The PDK used here is ASAP7 with modified .lib files: the timing, capacitance and power values were changed, while the .lef, .gds and wire RC files are unchanged. All results below are for the modified .lib, and differ from what the original PDK gives.

$ cat config.mk
export PLATFORM = asap7
export DESIGN_NAME = seg_scan_scheduler
export DESIGN_NICKNAME = d
export VERILOG_FILES = /design/src/rtl/seg_scan_scheduler.sv
export SDC_FILE = /design/constraint.sdc
export NUM_CORES = 1
export LEC_CHECK = 0
export ABC_AREA = 0
export BC_NLDM_LIB_FILES = /design/modified/asap7sc7p5t_AO_RVT_FF_nldm_211120.lib /design/modified/asap7sc7p5t_INVBUF_RVT_FF_nldm_220122.lib /design/modified/asap7sc7p5t_OA_RVT_FF_nldm_211120.lib /design/modified/asap7sc7p5t_SIMPLE_RVT_FF_nldm_211120.lib /design/modified/asap7sc7p5t_SEQ_RVT_FF_nldm_220123.lib
export BUFFER_PORTS_ARGS = -buffer_cell BUFx4_ASAP7_75t_R
export CAP_MARGIN = 10
export CORE_MARGIN = 1
export CORE_UTILIZATION = 60
export CORNER = BC
export DETAILED_ROUTE_END_ITERATION = 6
export GPL_TIMING_DRIVEN = 1
export PLACE_DENSITY = 0.84
export SLEW_MARGIN = 25
export SYNTH_ARGS = -nofsm -noshare
export SYNTH_HDL_FRONTEND = slang
export SYNTH_SLANG_ARGS = --single-unit
$ cat constraint.sdc
# times in ps, capacitances in fF
create_clock -name clock -period 420 [get_ports clock]
set_input_delay 84 -clock clock [delete_from_list [all_inputs] [get_ports clock]]
set_output_delay 84 -clock clock [all_outputs]
set_load 10 [all_outputs]
$ cat src/rtl/seg_scan_scheduler.sv
// Two-digit 7-segment scan controller: digit 0 = record clip, digit 1 = play clip, with activity blink.
// Define SEG_GUARD_EN to insert a one-cycle all-anodes-off guard slot between digits.
module seg_scan_scheduler #(
  parameter int DWELL_CYCLES = 100000,
  parameter int BLINK_FRAMES = 250
) (
  input  logic       clock,
  input  logic       reset,
  input  logic       switch0,
  input  logic       switch1,
  input  logic       recording,
  input  logic       playing,
  output logic       a0,
  output logic       a1,
  output logic [6:0] cathode
);
  localparam int DW = $clog2(DWELL_CYCLES);
  localparam int FW = (BLINK_FRAMES > 1) ? $clog2(BLINK_FRAMES) : 1;
  localparam logic [6:0] GLYPH_CLIP1 = 7'h4F;
  localparam logic [6:0] GLYPH_CLIP2 = 7'h12;
  localparam logic [6:0] GLYPH_BLANK = 7'h7F;

  typedef enum logic [2:0] {S_IDLE, S_D0, S_G0, S_D1, S_G1} state_t;

  state_t        state;
  logic [DW-1:0] dwell_cnt;
  logic [FW-1:0] frame_cnt;
  logic          blink_phase;
  logic [1:0]    sync0, sync1;
  logic          dwell_done, frame_wrap, phase_next;
  logic [6:0]    glyph0_first, glyph0_next, glyph1;

  function automatic logic [6:0] glyph(input logic sel, input logic blank);
    if (blank) return GLYPH_BLANK;
    return sel ? GLYPH_CLIP2 : GLYPH_CLIP1;
  endfunction

  assign dwell_done   = (dwell_cnt == DW'(DWELL_CYCLES - 1));
  assign frame_wrap   = (frame_cnt == FW'(BLINK_FRAMES - 1));
  assign phase_next   = frame_wrap ? ~blink_phase : blink_phase;
  assign glyph0_first = glyph(sync0[1], recording & ~blink_phase);
  // A new frame's digit-0 glyph must already see the phase that frame runs in.
  assign glyph0_next  = glyph(sync0[1], recording & ~phase_next);
  assign glyph1       = glyph(sync1[1], playing & ~blink_phase);

  always_ff @(posedge clock or negedge reset) begin
    if (!reset) begin
      state       <= S_IDLE;
      dwell_cnt   <= '0;
      frame_cnt   <= '0;
      blink_phase <= 1'b1;
      sync0       <= '0;
      sync1       <= '0;
      a0          <= 1'b1;
      a1          <= 1'b1;
      cathode     <= GLYPH_BLANK;
    end else begin
      sync0 <= {sync0[0], switch0};
      sync1 <= {sync1[0], switch1};
      case (state)
        S_IDLE: begin
          state   <= S_D0;
          a0      <= 1'b0;
          a1      <= 1'b1;
          cathode <= glyph0_first;
        end
        S_D0: begin
          if (dwell_done) begin
            dwell_cnt <= '0;
            a0        <= 1'b1;
`ifdef SEG_GUARD_EN
            state     <= S_G0;
`else
            state     <= S_D1;
            a1        <= 1'b0;
            cathode   <= glyph1;
`endif
          end else begin
            dwell_cnt <= dwell_cnt + 1'b1;
          end
        end
`ifdef SEG_GUARD_EN
        S_G0: begin
          state   <= S_D1;
          a1      <= 1'b0;
          cathode <= glyph1;
        end
        S_D1: begin
          if (dwell_done) begin
            dwell_cnt <= '0;
            a1        <= 1'b1;
            state     <= S_G1;
          end else begin
            dwell_cnt <= dwell_cnt + 1'b1;
          end
        end
        S_G1: begin
          state       <= S_D0;
          a0          <= 1'b0;
          cathode     <= glyph0_next;
          frame_cnt   <= frame_wrap ? '0 : frame_cnt + 1'b1;
          blink_phase <= phase_next;
        end
`else
        S_D1: begin
          if (dwell_done) begin
            dwell_cnt   <= '0;
            a1          <= 1'b1;
            a0          <= 1'b0;
            state       <= S_D0;
            cathode     <= glyph0_next;
            frame_cnt   <= frame_wrap ? '0 : frame_cnt + 1'b1;
            blink_phase <= phase_next;
          end else begin
            dwell_cnt <= dwell_cnt + 1'b1;
          end
        end
`endif
        default: begin
          state     <= S_IDLE;
          dwell_cnt <= '0;
          a0        <= 1'b1;
          a1        <= 1'b1;
        end
      endcase
    end
  end
endmodule

$ cat asap7_excerpts/config.mk
# Excerpt of asap7/config.mk
# The design's config.mk overrides what is set with ?=.
export DONT_USE_CELLS          = *x1p*_ASAP7* *xp*_ASAP7*
export DONT_USE_CELLS          += SDF* ICG*
export PLACE_DENSITY ?= 0.60
export MIN_ROUTING_LAYER       ?= M2
export MIN_CLK_ROUTING_LAYER   ?= M4
export MAX_ROUTING_LAYER       ?= M7
$ cat asap7_excerpts/tech.lef
# Excerpt of asap7/lef/asap7_tech_1x_201209.lef
LAYER M2
  TYPE ROUTING ;
  DIRECTION HORIZONTAL ;
  WIDTH 0.018 ;
  PITCH 0.045 0.036 ;
END M2
LAYER M3
  TYPE ROUTING ;
  DIRECTION VERTICAL ;
  PITCH 0.036 ;
  WIDTH 0.018 ;
END M3
LAYER M4
  TYPE ROUTING ;
  DIRECTION HORIZONTAL ;
  PITCH 0.048 ;
  WIDTH 0.024 ;
END M4
LAYER M5
  TYPE ROUTING ;
  DIRECTION VERTICAL ;
  PITCH 0.048 ;
  WIDTH 0.024 ;
END M5
LAYER M6
  TYPE ROUTING ;
  DIRECTION HORIZONTAL ;
  PITCH 0.064 ;
  WIDTH 0.032 ;
END M6
LAYER M7
  TYPE ROUTING ;
  DIRECTION VERTICAL ;
  PITCH 0.064 ;
  WIDTH 0.032 ;
  TYPE ROUTING ;
  DIRECTION VERTICAL ;
END M7
# Excerpt of asap7/lef/asap7sc7p5t_28_R_1x_220121a.lef
SITE asap7sc7p5t
  CLASS CORE ;
  SIZE 0.054 BY 0.270 ;
END asap7sc7p5t
$ cat asap7_excerpts/setRC.tcl
# Excerpt of asap7/setRC.tcl
# Resistance in kohm and capacitance in fF, per um of wire. Final timing uses extracted values instead.
set_layer_rc -layer M2 -resistance 4.62311E-02 -capacitance 1.84542E-01
set_layer_rc -layer M3 -resistance 3.63251E-02 -capacitance 1.53955E-01
set_layer_rc -layer M4 -resistance 2.03083E-02 -capacitance 1.89434E-01
set_layer_rc -layer M5 -resistance 1.93005E-02 -capacitance 1.71593E-01
set_layer_rc -layer M6 -resistance 1.18619E-02 -capacitance 1.76146E-01
set_layer_rc -layer M7 -resistance 1.25311E-02 -capacitance 1.47030E-01
set_wire_rc -signal -resistance 3.23151E-02 -capacitance 1.73323E-01
set_wire_rc -clock -resistance 5.13971E-02 -capacitance 1.44549E-01
$ cat asap7_excerpts/modified/cells.lib
/* modified .lib: these are not the original PDK's values */
/* Excerpt of the modified library that the flow read. Cells: for some kinds of gate, the type with
   the most total area after synthesis (run 1). It also covers part of the worst setup path after
   synthesis (run 1). Delay tables are given for some arcs of that path, cut to the rows and columns
   near its slews and loads. The other tables are samples, cut to their first index points. All
   files have the units and conditions of the first. Other cells, attributes and tables are omitted.
   */
/* /design/modified/asap7sc7p5t_AO_RVT_FF_nldm_211120.lib (modified) */
library (asap7sc7p5t_AO_RVT_FF_nldm_211120) {
  delay_model : table_lookup;
  capacitive_load_unit (1,ff);
  leakage_power_unit : "1pW";
  time_unit : "1ps";
  voltage_unit : "1V";
  input_threshold_pct_fall : 50;
  input_threshold_pct_rise : 50;
  nom_voltage : 0.77;
  output_threshold_pct_fall : 50;
  output_threshold_pct_rise : 50;
  slew_lower_threshold_pct_fall : 10;
  slew_lower_threshold_pct_rise : 10;
  slew_upper_threshold_pct_fall : 90;
  slew_upper_threshold_pct_rise : 90;
  lu_table_template (delay_template_7x7_x1) {
    variable_1 : input_net_transition;
    variable_2 : total_output_net_capacitance;
  }
  power_lut_template (power_template_7x7_x1) {
    variable_1 : input_transition_time;
    variable_2 : total_output_net_capacitance;
  }
  cell (AO21x1_ASAP7_75t_R) {
    area : 0.08748;
    leakage_power () {
      value : 58.2307;
    }
    pin (Y) {
      direction : output;
      function : "(A1 * A2) + (B)";
      timing () {
        related_pin : "A1";
        timing_sense : positive_unate;
        timing_type : combinational;
        cell_rise (delay_template_7x7_x1) {
          index_1 ("5, 10");
          index_2 ("0.72, 1.44");
          values ( \
            "18.5813, 22.0092", \
            "19.9044, 23.3378" \
          );
        }
      }
      internal_power () {
        related_pin : "B";
        when : "(!A1 * !A2)";
        rise_power (power_template_7x7_x1) {
          index_1 ("5, 10, 20");
          index_2 ("0.72, 1.44");
          values ( \
            "0.123317, 0.129119", \
            "0.117396, 0.12217", \
            "0.113929, 0.118256" \
          );
        }
      }
    }
    pin (A1) {
      direction : input;
      capacitance : 0.675809;
    }
    pin (A2) {
      direction : input;
      capacitance : 0.691249;
    }
    pin (B) {
      direction : input;
      capacitance : 0.691565;
    }
  }
}
/* /design/modified/asap7sc7p5t_INVBUF_RVT_FF_nldm_220122.lib (modified) */
library (asap7sc7p5t_INVBUF_RVT_FF_nldm_211120) {
  lu_table_template (delay_template_7x7_x1) {
    variable_1 : input_net_transition;
    variable_2 : total_output_net_capacitance;
  }
  cell (BUFx2_ASAP7_75t_R) {
    area : 0.0729;
    leakage_power () {
      value : 59.1454;
    }
    pin (Y) {
      direction : output;
      function : "A";
      timing () {
        related_pin : "A";
        timing_sense : positive_unate;
        timing_type : combinational;
        cell_rise (delay_template_7x7_x1) {
          index_1 ("5, 10");
          index_2 ("1.44, 2.88");
          values ( \
            "21.4311, 25.2935", \
            "24.0062, 27.8588" \
          );
        }
      }
    }
    pin (A) {
      direction : input;
      capacitance : 0.675139;
    }
  }
  cell (INVx1_ASAP7_75t_R) {
    area : 0.04374;
    leakage_power () {
      value : 25.4406;
    }
    pin (Y) {
      direction : output;
      function : "!A";
      timing () {
        related_pin : "A";
        timing_sense : negative_unate;
        timing_type : combinational;
        cell_rise (delay_template_7x7_x1) {
          index_1 ("5, 10");
          index_2 ("0.72, 1.44, 2.88");
          values ( \
            "6.33211, 8.73981, 13.4545", \
            "8.13408, 10.7901, 15.4835" \
          );
        }
      }
    }
    pin (A) {
      direction : input;
      capacitance : 0.881994;
    }
  }
}
/* /design/modified/asap7sc7p5t_OA_RVT_FF_nldm_211120.lib (modified) */
library (asap7sc7p5t_OA_RVT_FF_nldm_211120) {
  lu_table_template (delay_template_7x7_x1) {
    variable_1 : input_net_transition;
    variable_2 : total_output_net_capacitance;
  }
  cell (OAI21x1_ASAP7_75t_R) {
    area : 0.11664;
    leakage_power () {
      value : 43.0401;
    }
    pin (Y) {
      direction : output;
      function : "(!A1 * !A2) + (!B)";
      timing () {
        related_pin : "A1";
        timing_sense : negative_unate;
        timing_type : combinational;
        cell_rise (delay_template_7x7_x1) {
          index_1 ("5, 10, 20");
          index_2 ("0.72, 1.44");
          values ( \
            "11.8936, 14.8825", \
            "14.2421, 17.184", \
            "18.1614, 21.8002" \
          );
        }
      }
    }
    pin (A1) {
      direction : input;
      capacitance : 1.46227;
    }
    pin (A2) {
      direction : input;
      capacitance : 1.27313;
    }
    pin (B) {
      direction : input;
      capacitance : 1.62709;
    }
  }
}
/* /design/modified/asap7sc7p5t_SIMPLE_RVT_FF_nldm_211120.lib (modified) */
library (asap7sc7p5t_SIMPLE_RVT_FF_nldm_250407) {
  lu_table_template (delay_template_7x7) {
    variable_1 : input_net_transition;
    variable_2 : total_output_net_capacitance;
  }
  power_lut_template (power_template_7x7) {
    variable_1 : input_transition_time;
    variable_2 : total_output_net_capacitance;
  }
  cell (AND2x2_ASAP7_75t_R) {
    area : 0.08748;
    pin (Y) {
      direction : output;
      function : "(A * B)";
      timing () {
        related_pin : "B";
        timing_sense : positive_unate;
        timing_type : combinational;
        cell_rise (delay_template_7x7) {
          index_1 ("5, 10, 20, 40");
          index_2 ("1.44, 2.88, 5.76");
          values ( \
            "19.355, 22.6951, 28.4382", \
            "21.2898, 24.6155, 30.3764", \
            "24.8364, 28.1604, 33.9485", \
            "29.526, 32.9171, 38.7726" \
          );
        }
      }
    }
    pin (A) {
      direction : input;
      capacitance : 0.706909;
    }
    pin (B) {
      direction : input;
      capacitance : 0.721264;
    }
  }
  cell (AND3x1_ASAP7_75t_R) {
    area : 0.08748;
    cell_leakage_power : 59.3237;
    leakage_power () {
      value : 59.3237;
    }
    pin (Y) {
      direction : output;
      function : "(A * B * C)";
    }
    pin (A) {
      direction : input;
      capacitance : 0.816653;
    }
    pin (B) {
      direction : input;
      capacitance : 0.765559;
    }
    pin (C) {
      direction : input;
      capacitance : 0.806771;
    }
  }
  cell (NAND2x1_ASAP7_75t_R) {
    area : 0.08748;
    cell_leakage_power : 62.0694;
    leakage_power () {
      value : 62.0694;
    }
    pin (Y) {
      direction : output;
      function : "(!A) + (!B)";
      timing () {
        related_pin : "A";
        timing_sense : negative_unate;
        timing_type : combinational;
        cell_rise (delay_template_7x7) {
          index_1 ("5, 10");
          index_2 ("0.72, 1.44, 2.88");
          values ( \
            "11.7875, 14.8309, 20.7469", \
            "14.2788, 17.3405, 23.2967" \
          );
        }
      }
      internal_power () {
        related_pin : "B";
        rise_power (power_template_7x7) {
          index_1 ("5, 10, 20");
          index_2 ("0.72, 1.44, 2.88");
          values ( \
            "0.357409, 0.390764, 0.421282", \
            "0.325978, 0.354917, 0.388576", \
            "0.314866, 0.332178, 0.355404" \
          );
        }
      }
    }
    pin (A) {
      direction : input;
      capacitance : 1.30557;
    }
    pin (B) {
      direction : input;
      capacitance : 1.30747;
    }
  }
  cell (NOR3x1_ASAP7_75t_R) {
    area : 0.16038;
    cell_leakage_power : 48.4867;
    leakage_power () {
      value : 48.4867;
    }
    pin (Y) {
      direction : output;
      function : "(!A * !B * !C)";
      timing () {
        related_pin : "A";
        timing_sense : negative_unate;
        timing_type : combinational;
        cell_rise (delay_template_7x7) {
          index_1 ("5, 10");
          index_2 ("0.72, 1.44, 2.88");
          values ( \
            "8.12088, 10.6195, 15.4229", \
            "9.77022, 12.3023, 17.1192" \
          );
        }
      }
    }
    pin (A) {
      direction : input;
      capacitance : 1.67922;
    }
    pin (B) {
      direction : input;
      capacitance : 1.63389;
    }
    pin (C) {
      direction : input;
      capacitance : 1.58792;
    }
  }
  cell (OR3x1_ASAP7_75t_R) {
    area : 0.08748;
    cell_leakage_power : 43.684;
    leakage_power () {
      value : 43.684;
    }
    pin (Y) {
      direction : output;
      function : "(A) + (B) + (C)";
    }
    pin (A) {
      direction : input;
      capacitance : 0.804045;
    }
    pin (B) {
      direction : input;
      capacitance : 0.75422;
    }
    pin (C) {
      direction : input;
      capacitance : 0.79491;
    }
  }
  cell (OR4x1_ASAP7_75t_R) {
    area : 0.10206;
    pin (Y) {
      direction : output;
      function : "(A) + (B) + (C) + (D)";
      timing () {
        related_pin : "C";
        timing_sense : positive_unate;
        timing_type : combinational;
        cell_fall (delay_template_7x7) {
          index_1 ("40, 80");
          index_2 ("1.44, 2.88, 5.76");
          values ( \
            "45.7237, 52.2096, 63.1022", \
            "52.1466, 58.8426, 69.9598" \
          );
        }
      }
    }
    pin (A) {
      direction : input;
      capacitance : 0.808024;
    }
    pin (B) {
      direction : input;
      capacitance : 0.754783;
    }
    pin (C) {
      direction : input;
      capacitance : 0.753171;
    }
    pin (D) {
      direction : input;
      capacitance : 0.775445;
    }
  }
  cell (OR4x2_ASAP7_75t_R) {
    area : 0.11664;
    pin (Y) {
      direction : output;
      function : "(A) + (B) + (C) + (D)";
      timing () {
        related_pin : "D";
        timing_sense : positive_unate;
        timing_type : combinational;
        cell_fall (delay_template_7x7) {
          index_1 ("20, 40, 80, 160");
          index_2 ("5.76, 11.52, 23.04");
          values ( \
            "57.6613, 69.348, 89.5283", \
            "61.2492, 72.9546, 93.1298", \
            "66.8292, 78.7628, 99.1647", \
            "76.145, 88.3591, 109.072" \
          );
        }
      }
    }
    pin (A) {
      direction : input;
      capacitance : 0.808052;
    }
    pin (B) {
      direction : input;
      capacitance : 0.755183;
    }
    pin (C) {
      direction : input;
      capacitance : 0.75237;
    }
    pin (D) {
      direction : input;
      capacitance : 0.774549;
    }
  }
  cell (OR5x1_ASAP7_75t_R) {
    area : 0.11664;
    pin (Y) {
      direction : output;
      function : "(A) + (B) + (C) + (D) + (E)";
      timing () {
        related_pin : "D";
        timing_sense : positive_unate;
        timing_type : combinational;
        cell_fall (delay_template_7x7) {
          index_1 ("20, 40");
          index_2 ("1.44, 2.88, 5.76");
          values ( \
            "50.0189, 57.0105, 68.5776", \
            "53.8526, 60.8828, 72.4605" \
          );
        }
      }
    }
    pin (A) {
      direction : input;
      capacitance : 0.697828;
    }
    pin (B) {
      direction : input;
      capacitance : 0.642648;
    }
    pin (C) {
      direction : input;
      capacitance : 0.640183;
    }
    pin (D) {
      direction : input;
      capacitance : 0.640682;
    }
    pin (E) {
      direction : input;
      capacitance : 0.690828;
    }
  }
  cell (TIEHIx1_ASAP7_75t_R) {
    area : 0.04374;
    cell_leakage_power : 0.441071;
    leakage_power () {
      value : 0.441071;
    }
    pin (H) {
      direction : output;
      function : "1";
    }
  }
  cell (XNOR2x2_ASAP7_75t_R) {
    area : 0.16038;
    cell_leakage_power : 120.405;
    leakage_power () {
      value : 120.405;
    }
    pin (Y) {
      direction : output;
      function : "(A * B) + (!A * !B)";
    }
    pin (A) {
      direction : input;
      capacitance : 1.20129;
    }
    pin (B) {
      direction : input;
      capacitance : 1.12592;
    }
  }
  cell (XOR2x2_ASAP7_75t_R) {
    area : 0.16038;
    pin (Y) {
      direction : output;
      function : "(A * !B) + (!A * B)";
      timing () {
        related_pin : "B";
        timing_sense : non_unate;
        timing_type : combinational;
        cell_rise (delay_template_7x7) {
          index_1 ("20, 40, 80");
          index_2 ("1.44, 2.88");
          values ( \
            "41.9614, 45.844", \
            "48.516, 52.3813", \
            "58.0709, 61.9414" \
          );
        }
      }
    }
    pin (A) {
      direction : input;
      capacitance : 1.10537;
    }
    pin (B) {
      direction : input;
      capacitance : 1.20073;
    }
  }
}
/* /design/modified/asap7sc7p5t_SEQ_RVT_FF_nldm_220123.lib (modified) */
library (asap7sc7p5t_SEQ_RVT_FF_nldm_220123) {
  lu_table_template (delay_template_7x7) {
    variable_1 : input_net_transition;
    variable_2 : total_output_net_capacitance;
  }
  power_lut_template (passive_power_template_7x1) {
    variable_1 : input_transition_time;
  }
  cell (DFFASRHQNx1_ASAP7_75t_R) {
    area : 0.37908;
    leakage_power () {
      value : 106.776;
    }
    pin (QN) {
      direction : output;
      function : "IQN";
      timing () {
        related_pin : "CLK";
        timing_sense : non_unate;
        timing_type : rising_edge;
        cell_fall (delay_template_7x7) {
          index_1 ("5, 10");
          index_2 ("5.76, 11.52, 23.04");
          values ( \
            "104.321, 133.063, 184.368", \
            "107.161, 135.901, 187.163" \
          );
        }
      }
    }
    pin (CLK) {
      direction : input;
      capacitance : 0.644035;
      internal_power () {
        when : "(!D * !RESETN * !SETN * !QN)";
        rise_power (passive_power_template_7x1) {
          index_1 ("5, 10, 20");
          values ( \
            "0.531855, 0.524159, 0.516705" \
          );
        }
      }
    }
    pin (D) {
      direction : input;
      capacitance : 0.797989;
    }
    pin (RESETN) {
      direction : input;
      capacitance : 1.02772;
    }
    pin (SETN) {
      direction : input;
      capacitance : 1.49051;
    }
    ff (IQN,IQNN) {
      clear : "!SETN";
      clocked_on : "CLK";
      next_state : "!D";
      preset : "!RESETN";
    }
  }
}
(results with the modified .lib)
# Cells and area after synthesis (run 1), for the excerpt's cell types
synth_cell_usage:
  columns: ["lib_cell", "count", "area_um2"]
  rows:
  - ["DFFASRHQNx1", 37, 14.026]
  - ["NAND2x1", 16, 1.400]
  - ["AO21x1", 13, 1.137]
  - ["OR3x1", 13, 1.137]
  - ["INVx1", 24, 1.050]
  - ["OR4x1", 9, 0.919]
  - ["AND3x1", 10, 0.875]
  - ["XNOR2x2", 5, 0.802]
  - ["AND2x2", 8, 0.700]
  - ["OAI21x1", 6, 0.700]
  - ["OR5x1", 6, 0.700]
  - ["NOR3x1", 4, 0.642]
  - ["BUFx2", 8, 0.583]
  - ["XOR2x2", 3, 0.481]
  - ["OR4x2", 2, 0.233]
  - ["TIEHIx1", 1, 0.044]
  - ["types not in the excerpt (18)", 42, 4.928]
  - ["all cells", 207, 30.356]

# Cell delays on the worst setup path before layout (run 1)
# No wires, ideal clock.
synth_launch:
  kind: "register to register"
  launch_clk_at_ps: 0.0
synth_path_arcs:
  columns: ["lib_cell", "pins", "edges", "in_slew_ps", "fanout", "load_fF", "cell_delay_ps"]
  rows:
  - ["DFFASRHQNx1", "CLK to QN", "rise to fall", 0.0, 6, 6.02, 102.8]
  - ["OR4x2", "D to Y", "fall to fall", 77.1, 8, 6.89, 68.8]
  - ["OR5x1", "D to Y", "fall to fall", 36.6, 5, 4.77, 67.8]
  - ["OR4x1", "C to Y", "fall to fall", 44.0, 2, 1.95, 48.6]
  - ["XOR2x2", "B to Y", "fall to rise", 23.3, 1, 0.72, 41.1]
  - ["AND2x2", "B to Y", "rise to rise", 10.8, 1, 0.80, 20.1]
synth_path_end:
  arrival_ps: 349.2
  t_required_ps: 392.5
  setup_slack_ps: 43.3

(results with the modified .lib)
==> reports/results.ini, run 1 <==
[yosys]
synth_flop_cell=DFFASRHQNx1
synth_common_cells=37 x DFFASRHQNx1, 24 x INVx1, 16 x NAND2x1
postSynth.asyncResetShare_pct=100
netlist.area_leader.share_pct=46.2
synth_compound_area_share_pct=13.7
yosys_warnings=1
synthCells=207
yosys.area.top_type=DFFASRHQNx1
yosysMostFrequentCell=DFFASRHQNx1
synthSimpleGateAreaFrac_pct=28.9
yosysSeqAreaShare_pct=46.2
synthesis.area_um2=30.4
synth_comb_area_leader=simple AND/OR/NAND/NOR gates
synthAdderAreaFrac_pct=0
ys_ff_latch=37
synth_xor_area_share_pct=4.23
synth_area_leaders=DFFASRHQNx1 46%, NAND2x1 4.6%, AO21x1 3.7%
syn_avg_cell_area_um2=0.147
synth_cell_type_count=34

[clock_network]
hold_buffers=0
cts_setup_buffers=0
cts_resized=0
clk_path_buf_depth=2
clk_latency_ps=71
cts_tree=done
cts_num_sinks=37
cts_root_buffer=BUFx2
h-tree-depth=2
clk_pin_slew_ps=44
cts_inserted_buffers=5

[place]
postPlaceCellArea_um2=34.6
dp_hpwl_um=346
io_buffers=13
place.gp.congestion=0.506

[global_routing]
track_usage_pct=7.85
grt_pass1_wl_um=810
grt_overflow=0
grt_max_degree=38
grt_pass1_vias=1842

[routing]
drt-wirelength-per-cell_um=1.52
route.m3.wl_um=243
m4_length_um=45
drtIter0Drc=33
num_vias=2002
drc=0
wl_m2_um=175
drt_first_pass_iters=3
vias_per_cell=6.42
ant_nets=0
totalWireLength_um=475

[cells_and_area]
area_growth_pct=15.7
drive_above_1_share_pct=26.5
fin_nets=266
n_antenna_cell=0
stdcell_area_um2=35.1

[floorplan]
start_util_pct=61.1
dieWidth_um=9.11
dieArea_um2=83.0
core_um2=49.7
fp.dieH_um=9.11
ioPinCount=15
fp-row-count=26

[min_path]
hold_start=switch0
min_path_type=in2reg
hold_depth=1
hold_end=sync0[0]

[pwr]
powerDensity_nw_per_um2=6510
ir_worst_vdd_mv=1.34
p_leak_nw=12.1

[sta]
fin_crit_sh_pct=94.0
period_minus_slack_ps=395
tns_ps=0
finalHoldViolCount=0
fmax_mhz=2530
fin_skew_ps=6.72
setup_viol=0
final_max_slew_viol_count=0
relSlewSlack_pct=56.9
max_slew.worst_pin.slew_ps=138
rsz0062_at_grt=no

[critical_path]
cp_max_fo=8
crit_path_start_kind=flop
end_kind=flop
worst-endpoint-arrival_ps=445
worstSetupPathType=reg2reg
regToRegSetupSlack_ps=25
worstPathRequired_ps=470
worstReg2RegStart=dwell_cnt[2]
reg2reg_depth=5
rr_endpoint=dwell_cnt[16]

[outcome]
outcome=complete, no violations

[run]
drv_cap=0

kinds of logic (layout without fill, tap and decap cells):
kind of cell              count (synthesis)  after routing
xor gates and xnor gates                  8              8
AOI/OAI and AO/OA                        36             36
buffers and inverters                    36             52
DFF                                      37             37
and+or+nand+nor                          89             89
other                                     1             38
worst max-delay path, cell delays in order, from the launching register on:
cell and delay, ps:
DFFASRHQNx1 114, OR4x2 75, OR5x1 71, OR4x1 51, XOR2x2 42, AND2x2 20
final cells by class:
class,count,area (um^2)
clock buffer,7,0.554
fill,240,14.5
tie,38,1.66
sequential,37,14.0
multi-input combinational,133,14.2
tap,52,1.52
timing repair buffer,21,2.08
inverter,24,1.05
registers in the layout, summed over array words and instances (netlist names):
register     count
sync0            2
state            2
cathode          3
frame_cnt        8
a1               1
a0               1
blink_phase      1
sync1            2
dwell_cnt       17
per-stage QoR:
stage / util (%) / setup slack [ps] / std cells / power (mW) / hold WS, ps
global route: 70.7 / 15.9 / 312 / 0.234 / 0.227
finish: 70.7 / 25.2 / 312 / 0.228 / 6.32
CTS: 70.7 / 26.6 / 312 / 0.229 / 4.45
floorplan: - / 43.3 / 244 / 0.146 / 36.3
global placement: 69.6 / 45.9 / 305 / 0.152 / 58.6
detailed placement: 69.6 / 40.7 / 305 / 0.152 / 59.7
how the worst max path moves through the flow:
stage / from / cells past startpoint / end
2_1_floorplan: dwell_cnt[1] / 5 / dwell_cnt[16]
3_3_place_gp: dwell_cnt[2] / 5 / dwell_cnt[16]
3_5_place_dp: dwell_cnt[2] / 5 / dwell_cnt[16]
4_1_cts: dwell_cnt[2] / 5 / dwell_cnt[16]
5_1_grt: dwell_cnt[2] / 5 / dwell_cnt[16]
6_report: dwell_cnt[2] / 5 / dwell_cnt[16]
placed cells by master, fill, tap and decap left out, types with 2 or more instances in the layout:
cell type	instances
TIEHIx1	38
DFFASRHQNx1	37
INVx1	24
NAND2x1	16
OR3x1	13
AO21x1	13
BUFx4	13
AND3x1	10
OR4x1	9
AND2x2	8
OR2x2	7
NOR2x1	7
BUFx3	7
OR5x1	6
OAI21x1	6
BUFx2	6
XNOR2x2	5
OA21x2	5
NOR3x1	4
XOR2x2	3
OA31x2	3
OAI22x1	2
OR4x2	2
OR3x2	2
AO21x2	2
OA211x2	2
NAND3x1	2
power breakdown:
part | total, mW | internal (mW) | switching (mW)
logic | 0.0150 | 0.00419 | 0.0108
clock network | 0.0801 | 0.0303 | 0.0498
registers | 0.133 | 0.133 | 0.000703
total | 0.228 | 0.167 | 0.0613
routing by layer:
layer / track usage [%] / part of all wire (%) / up-vias
M1: - / - / 771
M2: 17.0 / 37 / 1103
M3: 16.3 / 51 / 114
M4: 2.62 / 9.5 / 14
M5: 2.36 / 2.3 / 0
M6: 0 / 0 / 0
M7: 0 / 0 / -
Power figures use the tool's default switching activity.
==> run 2: changes to the inputs <==
--- a/config.mk
+++ b/config.mk
@@ -12,6 +12,7 @@
 export CORE_MARGIN = 1
 export CORE_UTILIZATION = 60
 export CORNER = BC
+export CTS_BUF_LIST = BUFx16f_ASAP7_75t_R
 export DETAILED_ROUTE_END_ITERATION = 6
 export GPL_TIMING_DRIVEN = 1
 export PLACE_DENSITY = 0.84
(results with the modified .lib)
==> run 2 against run 1 <==
Compared with the run above:
- clock skew decreased by 2.8 ps
- setup slack improved by 8.7 ps
- global-route usage stayed put
==> reports/results.ini, run 2 (synthesis results as in run 1) <==
[routing]
ant_nets=0
totalWireLength_um=476
vias_per_cell=6.42
drc=0
drtIter0Drc=18
num_vias=2004
drt_first_pass_iters=4
drt-wirelength-per-cell_um=1.53

[run]
drv_cap=0

[cells_and_area]
mostFrequentLayoutCells=38 x TIEHIx1, 37 x DFFASRHQNx1, 26 x INVx1
drive_above_1_share_pct=25.8
finalCoreUtilization_pct=73.0
final_common_cell=TIEHIx1
n_antenna_cell=0
regMostFlops=dwell_cnt
fin_nets=266
largestRegisters=dwell_cnt (17), frame_cnt (8), cathode (3)
area_growth_pct=19.5
stdcell_area_um2=36.3
largest_reg_flops=17

[sta]
period_minus_slack_ps=386
final_max_slew_viol_count=0
fmax_mhz=2590
fin_crit_sh_pct=91.9
tns_ps=0
relSlewSlack_pct=54.1
fin_ws_ps=33.8
max_slew.worst_pin.slew_ps=147
fin_skew_ps=3.90
setup_viol=0
rsz0062_at_grt=no
finalHoldViolCount=0

[critical_path]
crit_slowest_cell=DFFASRHQNx1
cp_top_family=simple AND/OR/NAND/NOR gates
crit_path_start_kind=flop
crit_chain=OR4x2 > OR5x1 > OR4x1 > XOR2x2 > AND2x2
worstSetupPathType=reg2reg
slowest_delay_ps=102
end_kind=flop
path_buf_inv=0
worst-endpoint-arrival_ps=418
worstPathRequired_ps=452
cp_max_fo=8

[clock_network]
clk_path_buf_depth=2
clk_latency_ps=57
clk_pin_slew_ps=15
cts_root_buffer=BUFx16f
cts_setup_buffers=0
cts_tree=done
cts_num_sinks=37
cts_resized=0
hold_buffers=0
cts_inserted_buffers=5
h-tree-depth=2

[place]
postPlaceCellArea_um2=34.6
dp_slack_ps=40.7
dp_hpwl_um=346
io_buffers=13
place.gp.congestion=0.506

[pwr]
p_leak_nw=13.0
powerDensity_nw_per_um2=9510
ir_worst_vdd_mv=4.31
p_total_uw=345

[floorplan]
start_util_pct=61.1
core_um2=49.7
fp.dieH_um=9.11
ioPinCount=15
dieWidth_um=9.11
dieArea_um2=83.0
fp-row-count=26

[min_path]
min_path_type=in2reg

[global_routing]
grt_pass1_vias=1841
track_usage_pct=7.85
grt_max_degree=38
grt_overflow=0
grt_pass1_wl_um=817

[outcome]
outcome=complete, no violations

run 2: changes by cell type in the layout (fill, tap and decap cells not counted), sizes merged:
cell,before,now
BUF,28,26
INV,24,26
run 2: worst reg2reg max path: cells and delay by family, from the launching register on:
| kind | cells | stage delay, ps |
|---|---|---|
| flip-flops | 1 | 102 |
| AND/OR/NAND/NOR | 4 | 217 |
| XOR/XNOR | 1 | 42 |
run 2: routing by layer:
metal	up-vias	share of wire, %	routed length, um	global-route usage, %
M1	771	-	-	-
M2	1117	36	171	17.4
M3	102	52	247	16.2
M4	14	9.2	44	2.26
M5	0	2.7	13	2.47
M6	0	0	0	0
M7	-	0	0	0
run 2: metrics by stage:
| stage | hold slack, ps | cells |
|---|---|---|
| CTS | 31.3 | 312 |
| global placement | 58.6 | 305 |
| finish | 31.8 | 312 |
| floorplan | 36.3 | 244 |
| global route | 31.6 | 312 |
| detailed placement | 59.7 | 305 |
run 2: area by class of cell:
type	count	area, um^2
Tap cell	52	1.52
Multi-Input combinational cell	133	14.2
Tie cell	38	1.66
Clock inverter	2	0.0875
Inverter	24	1.05
Sequential cell	37	14.0
Fill cell	239	13.4
Timing Repair Buffer	21	2.08
Clock buffer	5	1.60
run 2: where the power goes:
group          leakage, nW  internal, mW  switching, mW
clock network         1.13         0.133         0.0631
logic                 9.67       0.00419         0.0108
registers             2.21         0.133       0.000702
total                 13.0         0.270         0.0747
run 2: final timing paths:
kind | start | to | slack [ps] | cells past startpoint
max | dwell_cnt[2] | dwell_cnt[16] | 34 | 5
min | switch0 | sync0[0] | 32 | 1
max reg2reg | dwell_cnt[2] | dwell_cnt[16] | 34 | 5
min reg2reg | sync0[0] | sync0[1] | 56 | 1
max in group asynchronous | reset | a1 | 281 | 1
min in group asynchronous | reset | frame_cnt[6] | 40 | 1
==> run 3: changes to the inputs <==
--- a/config.mk
+++ b/config.mk
@@ -14,7 +14,7 @@
 export CORNER = BC
 export CTS_BUF_LIST = BUFx16f_ASAP7_75t_R
 export DETAILED_ROUTE_END_ITERATION = 6
-export GPL_TIMING_DRIVEN = 1
+export GPL_TIMING_DRIVEN = 0
 export PLACE_DENSITY = 0.84
 export SLEW_MARGIN = 25
 export SYNTH_ARGS = -nofsm -noshare
(results with the modified .lib)
==> run 3 against run 2 <==
Compared with the run above:
- via count shrank 0.70%
- clock-buffer cell count unchanged
- critical path depth did not move
- core utilization is 0.65 points higher
- sequential share of layout area fell by 0.34 points
- clock power is 3% higher
- clock skew rose by 0.11 ps
- combinational power rose by 3%
- flip-flop and latch count unchanged
- critical path type unchanged
- largest power group unchanged
==> reports/results.ini, run 3 (synthesis results as in run 1) <==
[outcome]
outcome=complete, no violations

[global_routing]
grt_pass1_vias=1841
gr-max-usage-layer=M2
grtUsagem2_pct=17.3
track_usage_pct=7.91
use_m3_pct=16.0
grt_pass1_wl_um=807
grt_util_m4_pct=2.62
grt_overflow=0
grt_max_degree=38

[sta]
fin_crit_sh_pct=94.6
setup_viol=0
max_slew.worst_pin.slew_ps=136
fin_skew_ps=4.01
finalHoldViolCount=0
fin_ws_ps=22.5
rsz0062_at_grt=no
period_minus_slack_ps=398
relSlewSlack_pct=57.5
final_max_slew_viol_count=0
fmax_mhz=2520
tns_ps=0

[cells_and_area]
largest_reg_flops=17
stdcell_area_um2=36.6
largestRegisters=dwell_cnt (17), frame_cnt (8), cathode (3)
area_growth_pct=20.5
final_common_cell=TIEHIx1
n_fill_cell=266
mostFrequentLayoutCells=38 x TIEHIx1, 37 x DFFASRHQNx1, 26 x INVx1
drive_above_1_share_pct=27.2
multiInputGateArea_um2=14.2
fin_cells=317
n_antenna_cell=0
regMostFlops=dwell_cnt
seqCellArea_um2=14.0
fin_nets=270

[place]
place.gp.congestion=0.505
dp_hpwl_um=342
dp_slack_ps=29.2
postPlaceCellArea_um2=34.8
io_buffers=13
dp_cells=309

[floorplan]
dieWidth_um=9.11
fp-row-count=26
start_util_pct=61.1
core_um2=49.7
dieArea_um2=83.0
fp.dieH_um=9.11
ioPinCount=15

[critical_path]
worstPathRequired_ps=452
worstSetupPathType=reg2reg
worst-endpoint-arrival_ps=430
end_kind=flop
worstReg2RegStart=dwell_cnt[1]
reg2reg_depth=5
crit_path_start_kind=flop
rr_endpoint=dwell_cnt[16]
regToRegSetupSlack_ps=22
cp_max_fo=8

[routing]
totalWireLength_um=477
drt_first_pass_iters=4
ant_nets=0
drt-wirelength-per-cell_um=1.50
drc=0
vias_per_cell=6.28
drtIter0Drc=24
num_vias=1990

[min_path]
hold_end=sync0[0]
hold_start=switch0
min_path_type=in2reg
hold_depth=1

[clock_network]
cts_resized=0
hold_buffers=0
cts_tree=done
cts_num_sinks=37
cts_inserted_buffers=5
cts_root_buffer=BUFx16f
cts_setup_buffers=0
clk_path_buf_depth=2
h-tree-depth=2
clk_pin_slew_ps=16
clk_latency_ps=57

[run]
drv_cap=0

[pwr]
ir_worst_vdd_mv=3.19
powerDensity_nw_per_um2=9580
p_leak_nw=13.3

run 3: cell types whose count changed in the layout (fill, tap and decap cells not counted), sizes merged:
cell  before  now
BUF       26   30
INV       26   27
run 3: cell type report:
cell class / count / share of cell area [%]
multi-input combinational: 133 / 38.9
sequential: 37 / 38.3
tie: 38 / 4.54
clock buffer: 5 / 4.38
tap: 52 / 4.15
timing repair buffer: 13 / 3.63
inverter: 24 / 2.87
buffer: 12 / 2.75
clock inverter: 3 / 0.438
run 3: metal layers:
| layer | vias to the layer above | share of wire, % | wire length, um |
|---|---|---|---|
| M4 | 14 | 9.6 | 46 |
| M1 | 780 | - | - |
| M5 | 0 | 2.5 | 12 |
| M6 | 0 | 0 | 0 |
| M2 | 1090 | 35 | 167 |
| M7 | - | 0 | 0 |
| M3 | 106 | 53 | 251 |
run 3: through the flow:
step                hold WS [ps]  util (%)  power, mW
global route                28.3      73.7      0.356
floorplan                   36.3         -      0.146
finish                      30.5      73.7      0.351
CTS                         30.4      73.7      0.351
global placement            58.6      70.1      0.152
detailed placement          59.5      70.1      0.153
run 3: critical path, cell delays in order (launching register included):
cell and delay (ps):
DFFASRHQNx1 115, OR4x2 72, OR5x1 71, OR4x1 50, XOR2x2 42, AND2x2 20
run 3: how the worst max path moves through the flow:
| stage | from | endpoint |
|---|---|---|
| after global placement | dwell_cnt[1] | dwell_cnt[16] |
| after global routing | dwell_cnt[1] | dwell_cnt[16] |
| after CTS | dwell_cnt[1] | dwell_cnt[16] |
| after floorplan | dwell_cnt[1] | dwell_cnt[16] |
| final | dwell_cnt[1] | dwell_cnt[16] |
| after detailed placement | dwell_cnt[1] | dwell_cnt[16] |
run 3: where the power goes:
part           internal (mW)  total (mW)  switching, mW
clock network          0.134       0.201         0.0674
logic                0.00441      0.0154         0.0110
registers              0.133       0.134       0.000710
total                  0.271       0.351         0.0791
